## config.mk

```make
export PLATFORM = ihp-sg13g2
export DESIGN_NAME = region_decoder
export DESIGN_NICKNAME = d
export VERILOG_FILES = /design/src/rtl/region_decoder.sv
export SDC_FILE = /design/constraint.sdc
export NUM_CORES = 1
export LEC_CHECK = 0
export BUFFER_PORTS_ARGS = -buffer_cell sg13g2_buf_2
export CAP_MARGIN = 5
export CORE_AREA = 20 20 83 86
export DETAILED_ROUTE_END_ITERATION = 16
export DIE_AREA = 0 0 103 106
export GPL_ROUTABILITY_DRIVEN = 0
export PLACE_DENSITY = 0.6
export SYNTH_ARGS = -nofsm -noshare
export SYNTH_HDL_FRONTEND = slang
export SYNTH_SLANG_ARGS = --single-unit
```

## constraint.sdc

```tcl
create_clock -name clk -period 0.99 [get_ports clk]
set_input_delay 0.099 -clock clk [delete_from_list [all_inputs] [get_ports clk]]
set_output_delay 0.099 -clock clk [all_outputs]
set_load 0.02 [all_outputs]
```

## src/rtl/region_decoder.sv

```systemverilog
// Address region decoder with per-region wait states and CPU RDY stretching.
// Optional sticky unmapped-access latch enabled by defining REGION_FAULT_EN.
module region_decoder #(
  parameter int ADDR_W      = 16,
  parameter int NUM_REGIONS = 8,
  parameter logic [NUM_REGIONS*ADDR_W-1:0] REGION_BASE = {
    16'h8000, 16'h7FFF, 16'h7FF8, 16'h7FF7,
    16'h7FF6, 16'h7FF4, 16'h7FF0, 16'h0000},
  parameter logic [NUM_REGIONS*ADDR_W-1:0] REGION_LAST = {
    16'hFFFF, 16'h7FFF, 16'h7FFB, 16'h7FF7,
    16'h7FF6, 16'h7FF5, 16'h7FF3, 16'h7FEF},
  parameter logic [NUM_REGIONS*4-1:0] REGION_WAIT = 32'h0000_0002
) (
  input  logic                   clk,
  input  logic                   rst,
  input  logic [ADDR_W-1:0]      addr,
  input  logic                   strobe,
  output logic [NUM_REGIONS-1:0] cs,
  output logic                   hit,
  output logic                   rdy
`ifdef REGION_FAULT_EN
  ,
  input  logic                   fault_clr,
  output logic                   fault,
  output logic [ADDR_W-1:0]      fault_addr
`endif
);

  typedef enum logic {IDLE, ACTIVE} state_t;

  state_t                   state_q, state_d;
  logic [3:0]               cnt_q, cnt_d;
  logic [NUM_REGIONS-1:0]   cs_q, cs_d;
  logic                     hit_q, hit_d;

  logic [NUM_REGIONS-1:0]   dec_cs;
  logic                     dec_hit;
  logic [3:0]               dec_wait;
  logic                     accept;

  // Ascending scan with first-match latch gives lowest-index priority.
  always_comb begin
    dec_cs   = '0;
    dec_hit  = 1'b0;
    dec_wait = '0;
    for (int unsigned i = 0; i < NUM_REGIONS; i++) begin
      if (!dec_hit &&
          addr >= REGION_BASE[i*ADDR_W +: ADDR_W] &&
          addr <= REGION_LAST[i*ADDR_W +: ADDR_W]) begin
        dec_hit   = 1'b1;
        dec_cs[i] = 1'b1;
        dec_wait  = REGION_WAIT[i*4 +: 4];
      end
    end
  end

  assign rdy    = !(state_q == ACTIVE && cnt_q != 4'd0);
  assign accept = strobe && rdy;

  always_comb begin
    state_d = state_q;
    cnt_d   = cnt_q;
    cs_d    = cs_q;
    hit_d   = hit_q;
    if (accept) begin
      state_d = ACTIVE;
      cs_d    = dec_cs;
      hit_d   = dec_hit;
      cnt_d   = dec_wait;
    end else if (state_q == ACTIVE && cnt_q != 4'd0) begin
      cnt_d = cnt_q - 4'd1;
    end else begin
      state_d = IDLE;
      cs_d    = '0;
      hit_d   = 1'b0;
      cnt_d   = '0;
    end
  end

  always_ff @(posedge clk) begin
    if (rst) begin
      state_q <= IDLE;
      cnt_q   <= '0;
      cs_q    <= '0;
      hit_q   <= 1'b0;
    end else begin
      state_q <= state_d;
      cnt_q   <= cnt_d;
      cs_q    <= cs_d;
      hit_q   <= hit_d;
    end
  end

  assign cs  = cs_q;
  assign hit = hit_q;

`ifdef REGION_FAULT_EN
  logic              fault_q, fault_d;
  logic [ADDR_W-1:0] fault_addr_q, fault_addr_d;

  // An unmapped access arriving with fault_clr re-latches instead of clearing.
  always_comb begin
    fault_d      = fault_q;
    fault_addr_d = fault_addr_q;
    if (accept && !dec_hit && (!fault_q || fault_clr)) begin
      fault_d      = 1'b1;
      fault_addr_d = addr;
    end else if (fault_clr) begin
      fault_d      = 1'b0;
      fault_addr_d = '0;
    end
  end

  always_ff @(posedge clk) begin
    if (rst) begin
      fault_q      <= 1'b0;
      fault_addr_q <= '0;
    end else begin
      fault_q      <= fault_d;
      fault_addr_q <= fault_addr_d;
    end
  end

  assign fault      = fault_q;
  assign fault_addr = fault_addr_q;
`endif

endmodule

```

-- Yosys cells after proc, flatten, opt, wreduce, memory -nomap -nowiden
Cells that the tools add are included.
- flip-flop bits (word level): 14
- latch bits: 0
- RAM bits: 0
- bits in read-only memories: 0
- input port bits: 19
- word-level logic and storage cells: 74
- memories: 0
- add/subtract/negate cells: 1
- $mul: 0
- divide/modulo/power cells: 0
- magnitude comparators: 14
- equal/unequal tests: 1
- shift operators: 0
- multiplexer cells: 30
- bitwise gates (word level): 0
- reductions and logical operators: 24
- operators by type and width (operator ; count):
    less-or-equal comparator 16 x 15 -> 1 bit (second input constant) ; 7
    greater-or-equal comparator 16 x 15 -> 1 bit (second input constant) ; 6
    2-to-1 mux 4 bit ; 8
    2-to-1 mux 1 bit ; 18
    greater-or-equal comparator 16 bit (second input constant) ; 1
    2-to-1 mux 8 bit ; 2
    logical AND 1 bit ; 15
    logical NOT 1 bit ; 8
    2-to-1 mux 2 bit ; 2
    nonzero test 4 bit ; 1
    subtractor 4 x 1 -> 4 bit (second input constant) ; 1
    inequality test 2 bit (second input constant) ; 1

-- Longest topological paths before layout
Gate-level depths: netlist (run 1).
- depth after elaboration: 30
- mapped depth: 5
- depth with buffers taken out: 5

-- Worst setup path before layout (run 1)
No wires, ideal clock.
- kind: reg2reg
- start: register cnt_q[0]
- end: register cs_q[4] (netlist: cs[4])
- data arrival time: 0.762 ns
- data required time: 0.861 ns
- slack: 0.099 ns
- cell stages (with the launch flop): 6
- path buffers: 0
- clock period less this slack: 0.891 ns
- cell sequence: dfrbpq_1 nor4_2 nor2_2 inv_4 nand4_1 o21ai_1
- word-level cells in the longest chain between the ends: 5
- RTL lines (item ; RTL line ; text):
    start: declaration ; 32 ; logic [3:0] cnt_q, cnt_d;
    start signal: assignment ; 88 ; cnt_q <= cnt_d;
    nonzero test 4 bit * ; 57 ; assign rdy = !(state_q == ACTIVE && cnt_q != 4'd0);
    logical AND 1 bit * ; 57 ;
    logical NOT 1 bit * ; 57 ;
    named net rdy ; 20 ; output logic rdy
    logical AND 1 bit * ; 58 ; assign accept = strobe && rdy;
    inequality test 2 bit (no line) / 2-to-1 mux 8 bit (equally long branches) ; n/a ;
    end signal: assignment ; 89 ; cs_q <= cs_d;
    end: declaration ; 33 ; logic [NUM_REGIONS-1:0] cs_q, cs_d;
Mark *: on every way through the listed nets, which the timed path passes. The rest lies on a longest branch.
A chain may end at the register's enable or synchronous reset.

-- Worst setup path in the final report (run 1)
- start: register cnt_q[1]
- end: output port rdy
- word-level cells in the longest chain between the ends: 3
- RTL lines (item ; RTL line):
    nonzero test 4 bit ; 57
    logical AND 1 bit ; 57
    logical NOT 1 bit ; 57
    end: declaration ; 20
No other way between the ends.

==> results of run 1 <==
[routing by layer]
metal	wire length [um]	up-vias	part of all wire	GRT usage
Metal4	39	0	0.015	0
Metal5	0	-	0	0
Metal1	-	366	-	-
Metal2	1388	260	0.52	0.08966
Metal3	1235	10	0.46	0.05793
[registers in the layout (all words and copies together) (netlist names)]
register / cells
cnt_q: 4
cs: 8
hit: 1
state_q: 1
[worst register-to-register path, stage by stage (launching register included)]
cell,delay (ns)
dfrbpq_2,0.21
nor4_2,0.20
nor2_2,0.11
inv_4,0.06
buf_8,0.08
nand3b_1,0.08
o21ai_1,0.10
[final cells by class]
type | count | area (um^2)
timing repair buffer | 35 | 321.1
fill | 244 | 2048
sequential | 14 | 687.7
clock buffer | 3 | 27.22
inverter | 5 | 32.66
tie | 14 | 101.6
multi-input combinational | 55 | 555.2
[kinds of logic after synthesis]
kind of cell    count (synthesis)
compound gates                 12
simple gates                   42
xor+xnor                        1
buf+inv                         5
flops                          14
other cells                     1
[cell usage in the layout (no fill, tap or decap)]
master    count
xnor2_1       1
nor2b_1       2
o21ai_1       8
a21oi_1       4
nand3_1       1
inv_4         1
buf_1         6
nand4_1       8
nor4_2        2
buf_8         1
and3_1        1
nand2b_2      1
inv_1         4
nor2_1        2
nor3_2        1
or3_2         1
tiehi        14
nand2b_1      2
nor2_2        1
nor3_1        2
buf_2        31
nand2_1      12
nand3b_1      2
dfrbpq_1     13
or4_1         1
and2_1        3
dfrbpq_2      1
[report_power, final]
group | internal, mW | switching, mW
registers | 0.770 | 0.00344
logic | 0.0442 | 0.0479
clock network | 0.0611 | 0.109
[worst max path at each step]
stage	startpoint	to	slack [ns]	cells past startpoint
floorplan	cnt_q[0]	cs[4]	0.1	5
global placement	cnt_q[1]	hit	0.08	6
detailed placement	cnt_q[1]	hit	0.03	6
CTS	cnt_q[1]	rdy	0.002	4
global route	cnt_q[1]	rdy	-0.05	4
finish	cnt_q[1]	rdy	0.02	4
[repair_timing]
action	4_1_cts	5_1_grt
setup buffers	0	2
endpoints found under the setup margin	0	10
hold buffers	0	0
gates resized for setup	0	3
==> reports/metrics.cfg, run 1 <==
[clock_network]
clk_pin_slew_ns = 0.08
cts_buffers = 3
cts_root_buffer = buf_2
htreeDepth = 1
clockBufferDepth = 2
clock_latency_ns = 0.18
clock_sinks = 14
cts_tree = built

[worst_setup_path]
cp_slowest_stage_delay_ns = 0.21
cp_num_buf_inv = 2
critPathRequiredTime_ns = 0.89
critPathCaptureType = primary output
rrSetupSlack_ns = 0.04
startpoint_type = flop
cpMaxStageDelayCell = dfrbpq_2
crit_fanout = 8
r2r-start = cnt_q[1]
crit_path_cell_trace = nor4_2 > nor2_2 > inv_4 > buf_2
worstPathArrival_ns = 0.87
critPathKind = flop to primary output
worst_r2r_path_depth = 6
r2r_end = hit
crit_family = simple AND/OR/NAND/NOR gates

[layout]
final_util = 0.4572
drive_above_1_share = 0.3175
antennaDiodeCount = 0
fin_cells = 126
areaGrowthSynthToFinish_pct = 34.70
fin_nets = 147
stdcell_area_um2 = 1725

[flow_run]
drv_cap = 0

[die]
num_rows = 16
die_y_um = 106
initial_core_util = 0.3394
die_x_um = 103
die_area_um2 = 10920
core_area_um2 = 3774
taps = 0
ios = 29

[placed_design]
place_area_um2 = 1666
io_buffer_count = 28
dp_cells = 121
place_ws_ns = 0.03376
hpwl_mm = 2.230

[logic_synthesis]
syn_area_um2 = 1281
synth.distinct_cells = 23
synth_compound_area_frac = 0.08499
ys.flop_type = dfrbpq_1
synth-simple-area-share = 0.3371
synth_area_per_cell_um2 = 17.08
synth_commonest_cells = dfrbpq_1, nand2_1, nand4_1, o21ai_1
seq_area_frac_synth = 0.5354
muxShareOfSynthArea = 0
synth_top_cell_area_share = 0.5354
synth_comb_area_leader = simple AND/OR/NAND/NOR gates
synth_area_leaders = dfrbpq_1, nand2_1, nand4_1
synth_xor_area_frac = 0.01133
synthCells = 75
synth_most_common_cell = dfrbpq_1
synth_top_cell_by_area = dfrbpq_1
ys_warn_count = 1
ys_ff_latch = 14

[timing]
setup_viol = 0
setup_ws_ns = 0.02377
slew_viol_final = 0
drv_fanout = 0
max_freq_ghz = 1.035
holdWs_ns = 0.08681
fin_setup_tns_ns = 0
finalHoldViolations = 0
period_share = 0.9760
worst_slew_pin_slew_ns = 0.1790
slew_headroom = 0.9286
period_needed_ns = 0.9662
rsz0062_at_grt = yes
fin_skew_ns = 0.004487

[route]
firstDrtPassIters = 4
routed_wl_mm = 2.663
drt-initial-drc-count = 44
drt-vias-per-instance = 5.048
num_vias = 636
ant_nets = 0
wl_per_cell_um = 21.13
drc = 0

[hold_path]
hold_class = primary input to flop
hold_start = rst
hold_path_depth = 2
hold-path-endpoint = cs[7]

[global_route]
grt_usage = 0.03574
grt_pass1_vias = 657
grt_max_degree = 9
overflow = 0
antenna_found_initial = 0
grt_pass1_wl_mm = 4.118

[power_and_ir_drop]
cellPowerDensity_nw_per_um2 = 600.2
ir_drop_uv = 2335
p_total_mw = 1.036
power.leakage_nw = 133.1

[outcome]
outcome = completed

Power figures use the tool's default switching activity.
==> run 2, diff against run 1 <==
SETUP_SLACK_MARGIN = 0.2   (was unset)
==> run 2 against run 1 <==
Global-route usage up 0.16 points; maximum frequency up 4.7%; sequential power hardly changed; first-iteration DRC count decreased by 36%; sequential share of layout area down 2.2 points; clock power up 5%; non-clock buffer count is 6 higher; via count increased by 0.94%; flip-flop and latch count unchanged; count of clock-buffer cells in the layout grew 1; power rose by 1.8%; largest cell class unchanged.
==> reports/metrics.cfg, run 2 (synthesized netlist as in run 1, its figures left out) <==
[worst_setup_path]
critPathKind = flop to primary output
crit_fanout = 7  ; -1
critPathRequiredTime_ns = 0.89  ; about the same
worstPathArrival_ns = 0.82  ; -0.05 ns
startpoint_type = flop
critPathCaptureType = primary output

[outcome]
outcome = completed

[clock_network]
cts_tree = built
clk_pin_slew_ns = 0.07  ; about the same
cts_buffers = 3  ; unchanged
clock_latency_ns = 0.17  ; about the same
clock_sinks = 14  ; unchanged
htreeDepth = 1  ; unchanged
clockBufferDepth = 2  ; unchanged
cts_root_buffer = buf_2

[route]
routed_wl_mm = 2.683  ; +0.75%
drc = 0  ; unchanged
wl_metal2_mm = 1.441  ; +3.8%
num_vias = 642  ; +0.94%
drt-initial-drc-count = 28  ; -36%
drt-vias-per-instance = 4.827  ; -4.4%
wl_per_cell_um = 20.17  ; -4.6%
ant_nets = 0  ; unchanged
wl_metal3_mm = 1.229  ; -0.49%
wl_metal4_um = 12  ; -69%
firstDrtPassIters = 4  ; unchanged

[timing]
fin_skew_ns = 0.004481  ; -0.000006730 ns
slew_viol_final = 0  ; unchanged
worst_slew_pin_slew_ns = 0.1611  ; -0.01787 ns
slew_headroom = 0.9357  ; +0.007125
period_needed_ns = 0.9224  ; -0.04381 ns
max_freq_ghz = 1.084  ; +4.7%
fin_setup_tns_ns = 0  ; unchanged
setup_viol = 0  ; unchanged
drv_fanout = 0  ; unchanged
setup_ws_ns = 0.06758  ; +0.04381 ns
rsz0062_at_grt = yes
period_share = 0.9317  ; -0.04425
finalHoldViolations = 0  ; unchanged
holdWs_ns = 0.09340  ; +0.006581 ns

[global_route]
overflow = 0  ; unchanged
grt_max_degree = 9  ; unchanged
grt_pass1_vias = 725  ; +10%
antenna_found_initial = 0  ; unchanged
grt_pass1_wl_mm = 4.399  ; +6.8%
grt_usage = 0.03738  ; +0.001638

[power_and_ir_drop]
ir_drop_uv = 4674  ; +100%
power.leakage_nw = 127.4  ; -4.3%
p_total_mw = 1.054  ; +1.8%
cellPowerDensity_nw_per_um2 = 574.3  ; -4.3%

[placed_design]
hpwl_mm = 2.232  ; +0.11%
place_ws_ns = 0.01101  ; -0.02274 ns
place_area_um2 = 1667  ; +0.11%
dp_cells = 121  ; unchanged
io_buffer_count = 28  ; unchanged

[die]
die_area_um2 = 10920  ; unchanged
num_rows = 16  ; unchanged
die_x_um = 103  ; unchanged
ios = 29  ; unchanged
initial_core_util = 0.3394  ; unchanged
core_area_um2 = 3774  ; unchanged
taps = 0  ; unchanged
die_y_um = 106  ; unchanged

[layout]
drive_above_1_share = 0.3383  ; +0.02089
areaGrowthSynthToFinish_pct = 43.34
antennaDiodeCount = 0  ; unchanged
stdcell_area_um2 = 1836  ; +6.4%
fin_nets = 153  ; +4.1%
n_fill_cell = 237  ; -2.9%
multi_input_area_um2 = 555.2  ; unchanged
layout_common_cells = buf_2, tiehi, nand2_1, dfrbpq_1, buf_1
largest_reg_flops = 8  ; unchanged
final_util = 0.4865  ; +0.02933
ff_latch_area_um2 = 691.3  ; +0.53%
fin_cells = 133  ; +5.6%
final_common_cell = buf_2

[hold_path]
hold_class = primary input to flop

[flow_run]
drv_cap = 0  ; unchanged

[run 2: cell type report]
class,instances,share of cell area
clock buffer,4,0.01877
inverter,5,0.01779
multi-input combinational,55,0.3024
sequential,14,0.3765
tie,14,0.05534
timing repair buffer,41,0.2292
[run 2: critical path: stages, from the launching register on]
cell	delay, ns
dfrbpq_2	0.21
nor4_2	0.17
nor2_2	0.08
inv_4	0.05
buf_8	0.08
buf_16	0.06
[run 2: path summary, 6_finish.rpt]
kind / start / to / slack [ns] / depth (start not counted)
setup / recovery: cnt_q[1] / rdy / 0.07 / 5
hold / removal: rst / cnt_q[1] / 0.09 / 2
setup reg to reg: cnt_q[1] / cs[0] / 0.07 / 5
hold reg to reg: cs[6] / cs[6] / 0.29 / 2
[run 2: what timing repair did]
item / in CTS / in global routing
pin swaps: 3 / 2
setup endpoints to repair: 12 / 12
setup buffers: 8 / 0
cloned: 0 / 0
hold buffers: 0 / 0
resized for setup: 6 / 4
[run 2: power breakdown]
group          internal [mW]  switching [mW]
registers              0.771         0.00317
clock network         0.0721           0.106
logic                 0.0527          0.0494
total                  0.895           0.159
[run 2: metal layers]
layer | share of wire | vias to the layer above | track usage
Metal1 | - | 377 | -
Metal2 | 0.54 | 263 | 0.08920
Metal3 | 0.46 | 2 | 0.06386
Metal4 | 0.0045 | 0 | 0
Metal5 | 0 | - | 0
==> run 3, diff against run 2 <==
REMOVE_ABC_BUFFERS = 1   (was unset)
SKIP_LAST_GASP = 1   (was unset)
==> run 3 against run 2 <==
Die area did not move; critical path depth rose by 1; core utilization fell by 1.0 points; non-clock buffer count fell by 1; global-route usage fell by 0.077 points; flip-flop and latch count did not move; worst setup slack improved by 0.019 ns; combinational power barely moved; critical path type is now flop to flop; largest power group unchanged.
==> reports/metrics.cfg, run 3 (synthesized netlist as in run 1, its figures left out) <==
[route]
drt-initial-drc-count = 33  ; +18%
routed_wl_mm = 2.732  ; +1.8%
firstDrtPassIters = 4  ; unchanged
drc = 0  ; unchanged
num_vias = 665  ; +3.6%
wl_per_cell_um = 20.85  ; +3.4%
drt-vias-per-instance = 5.076  ; +5.2%
ant_nets = 0  ; unchanged

[layout]
areaGrowthSynthToFinish_pct = 40.37
layout_common_cells = buf_2, tiehi, dfrbpq_1, nand2_1
n_fill_cell = 241  ; +1.7%
final_util = 0.4764  ; -0.01010
drive_above_1_share = 0.3664  ; +0.02807
largest_reg_flops = 8  ; unchanged
fin_nets = 152  ; -0.65%
antennaDiodeCount = 0  ; unchanged
stdcell_area_um2 = 1798  ; -2.1%
fin_cells = 131  ; -1.5%
final_common_cell = buf_2

[placed_design]
hpwl_mm = 2.230  ; -0.11%
place_ws_ns = 0.03376  ; +0.02274 ns
dp_cells = 121  ; unchanged
io_buffer_count = 28  ; unchanged
place_area_um2 = 1666  ; -0.11%

[timing]
worst_slew_pin_slew_ns = 0.1604  ; -0.0006831 ns
drv_fanout = 0  ; unchanged
slew_headroom = 0.9360  ; about the same
holdWs_ns = 0.08725  ; -0.006146 ns
rsz0062_at_grt = yes
fin_skew_ns = 0.002117  ; -0.002364 ns
setup_ws_ns = 0.08696  ; +0.01938 ns
period_needed_ns = 0.9030  ; -0.01938 ns
max_freq_ghz = 1.107  ; +2.1%
slew_viol_final = 0  ; unchanged
period_share = 0.9122  ; -0.01958
finalHoldViolations = 0  ; unchanged
fin_setup_tns_ns = 0  ; unchanged
setup_viol = 0  ; unchanged

[worst_setup_path]
crit_fanout = 8  ; +1
critPathRequiredTime_ns = 1.05  ; +0.16 ns
startpoint_type = flop
critPathCaptureType = flop
rrSetupSlack_ns = 0.09  ; +0.02 ns
worstPathArrival_ns = 0.96  ; +0.14 ns
critPathKind = flop to flop

[power_and_ir_drop]
ir_drop_uv = 2332  ; -50%
power.leakage_nw = 129.2  ; +1.4%
p_total_mw = 1.046  ; -0.79%
cellPowerDensity_nw_per_um2 = 581.8  ; +1.3%

[clock_network]
postCtsHoldBufs = 0  ; unchanged
cts_buffers = 3  ; unchanged
clockBufferDepth = 2  ; unchanged
clock_sinks = 14  ; unchanged
cts_tree = built
htreeDepth = 1  ; unchanged
clk_pin_slew_ns = 0.08  ; about the same
cts_root_buffer = buf_2
clock_latency_ns = 0.18  ; about the same

[die]
initial_core_util = 0.3394  ; unchanged
die_y_um = 106  ; unchanged
die_x_um = 103  ; unchanged
ios = 29  ; unchanged
num_rows = 16  ; unchanged
core_area_um2 = 3774  ; unchanged
die_area_um2 = 10920  ; unchanged
taps = 0  ; unchanged

[global_route]
grt_pass1_wl_mm = 4.262  ; -3.1%
grt_max_degree = 9  ; unchanged
overflow = 0  ; unchanged
antenna_found_initial = 0  ; unchanged
grt_pass1_vias = 679  ; -6.3%
grt_usage = 0.03661  ; -0.0007706

[outcome]
outcome = completed

[flow_run]
drv_cap = 0  ; unchanged

[hold_path]
hold_class = primary input to flop

run 3: changes by cell type in the layout (fill, tap and decap cells not counted):
cell / before / now
a21oi_1: 4 / 3
a21oi_2: 0 / 1
dfrbpq_2: 3 / 2
nand2_2: 0 / 1
nor2b_1: 2 / 1
buf_1: 10 / 7
buf_16: 1 / 0
nand2_1: 12 / 11
nor2b_2: 0 / 1
buf_2: 32 / 34
dfrbpq_1: 11 / 12
run 3: report_power, final:
| group | internal, mW | switching (mW) |
|---|---|---|
| clock | 0.0612 | 0.112 |
| combinational | 0.0496 | 0.0509 |
| sequential | 0.770 | 0.00307 |
run 3: path summary, 6_finish.rpt:
path,startpoint,end,cells after the start
worst min-delay path,rst,state_q,2
worst max register to register,cnt_q[0],hit,6
worst min register to register,cs[6],cs[6],2
worst max-delay path,cnt_q[0],hit,6
run 3: final cells by class:
cell class,instances,area (um^2),share of cell area
Multi-Input combinational cell,55,567.9,0.3158
Sequential cell,14,689.5,0.3835
Timing Repair Buffer,40,379.2,0.2109
Inverter,5,32.66,0.01816
Clock buffer,3,27.22,0.01514
Tie cell,14,101.6,0.05651
run 3: timing repair:
action                     CTS  global route
setup endpoints to repair   12            15
setup buffers                5             2
pin swaps                   12             7
gates resized for setup      4             8
run 3: per-layer routing:
layer	wire length, um	track usage
Metal2	1431	0.09287
Metal5	0	0
Metal4	50	0
Metal3	1250	0.05859
run 3: worst max-delay path, cell delays in order, from the launching register on:
cell      delay (ns)
dfrbpq_1        0.21
nor4_2          0.18
nor2_2          0.09
inv_4           0.06
buf_8           0.08
nand3b_1        0.08
o21ai_1         0.09
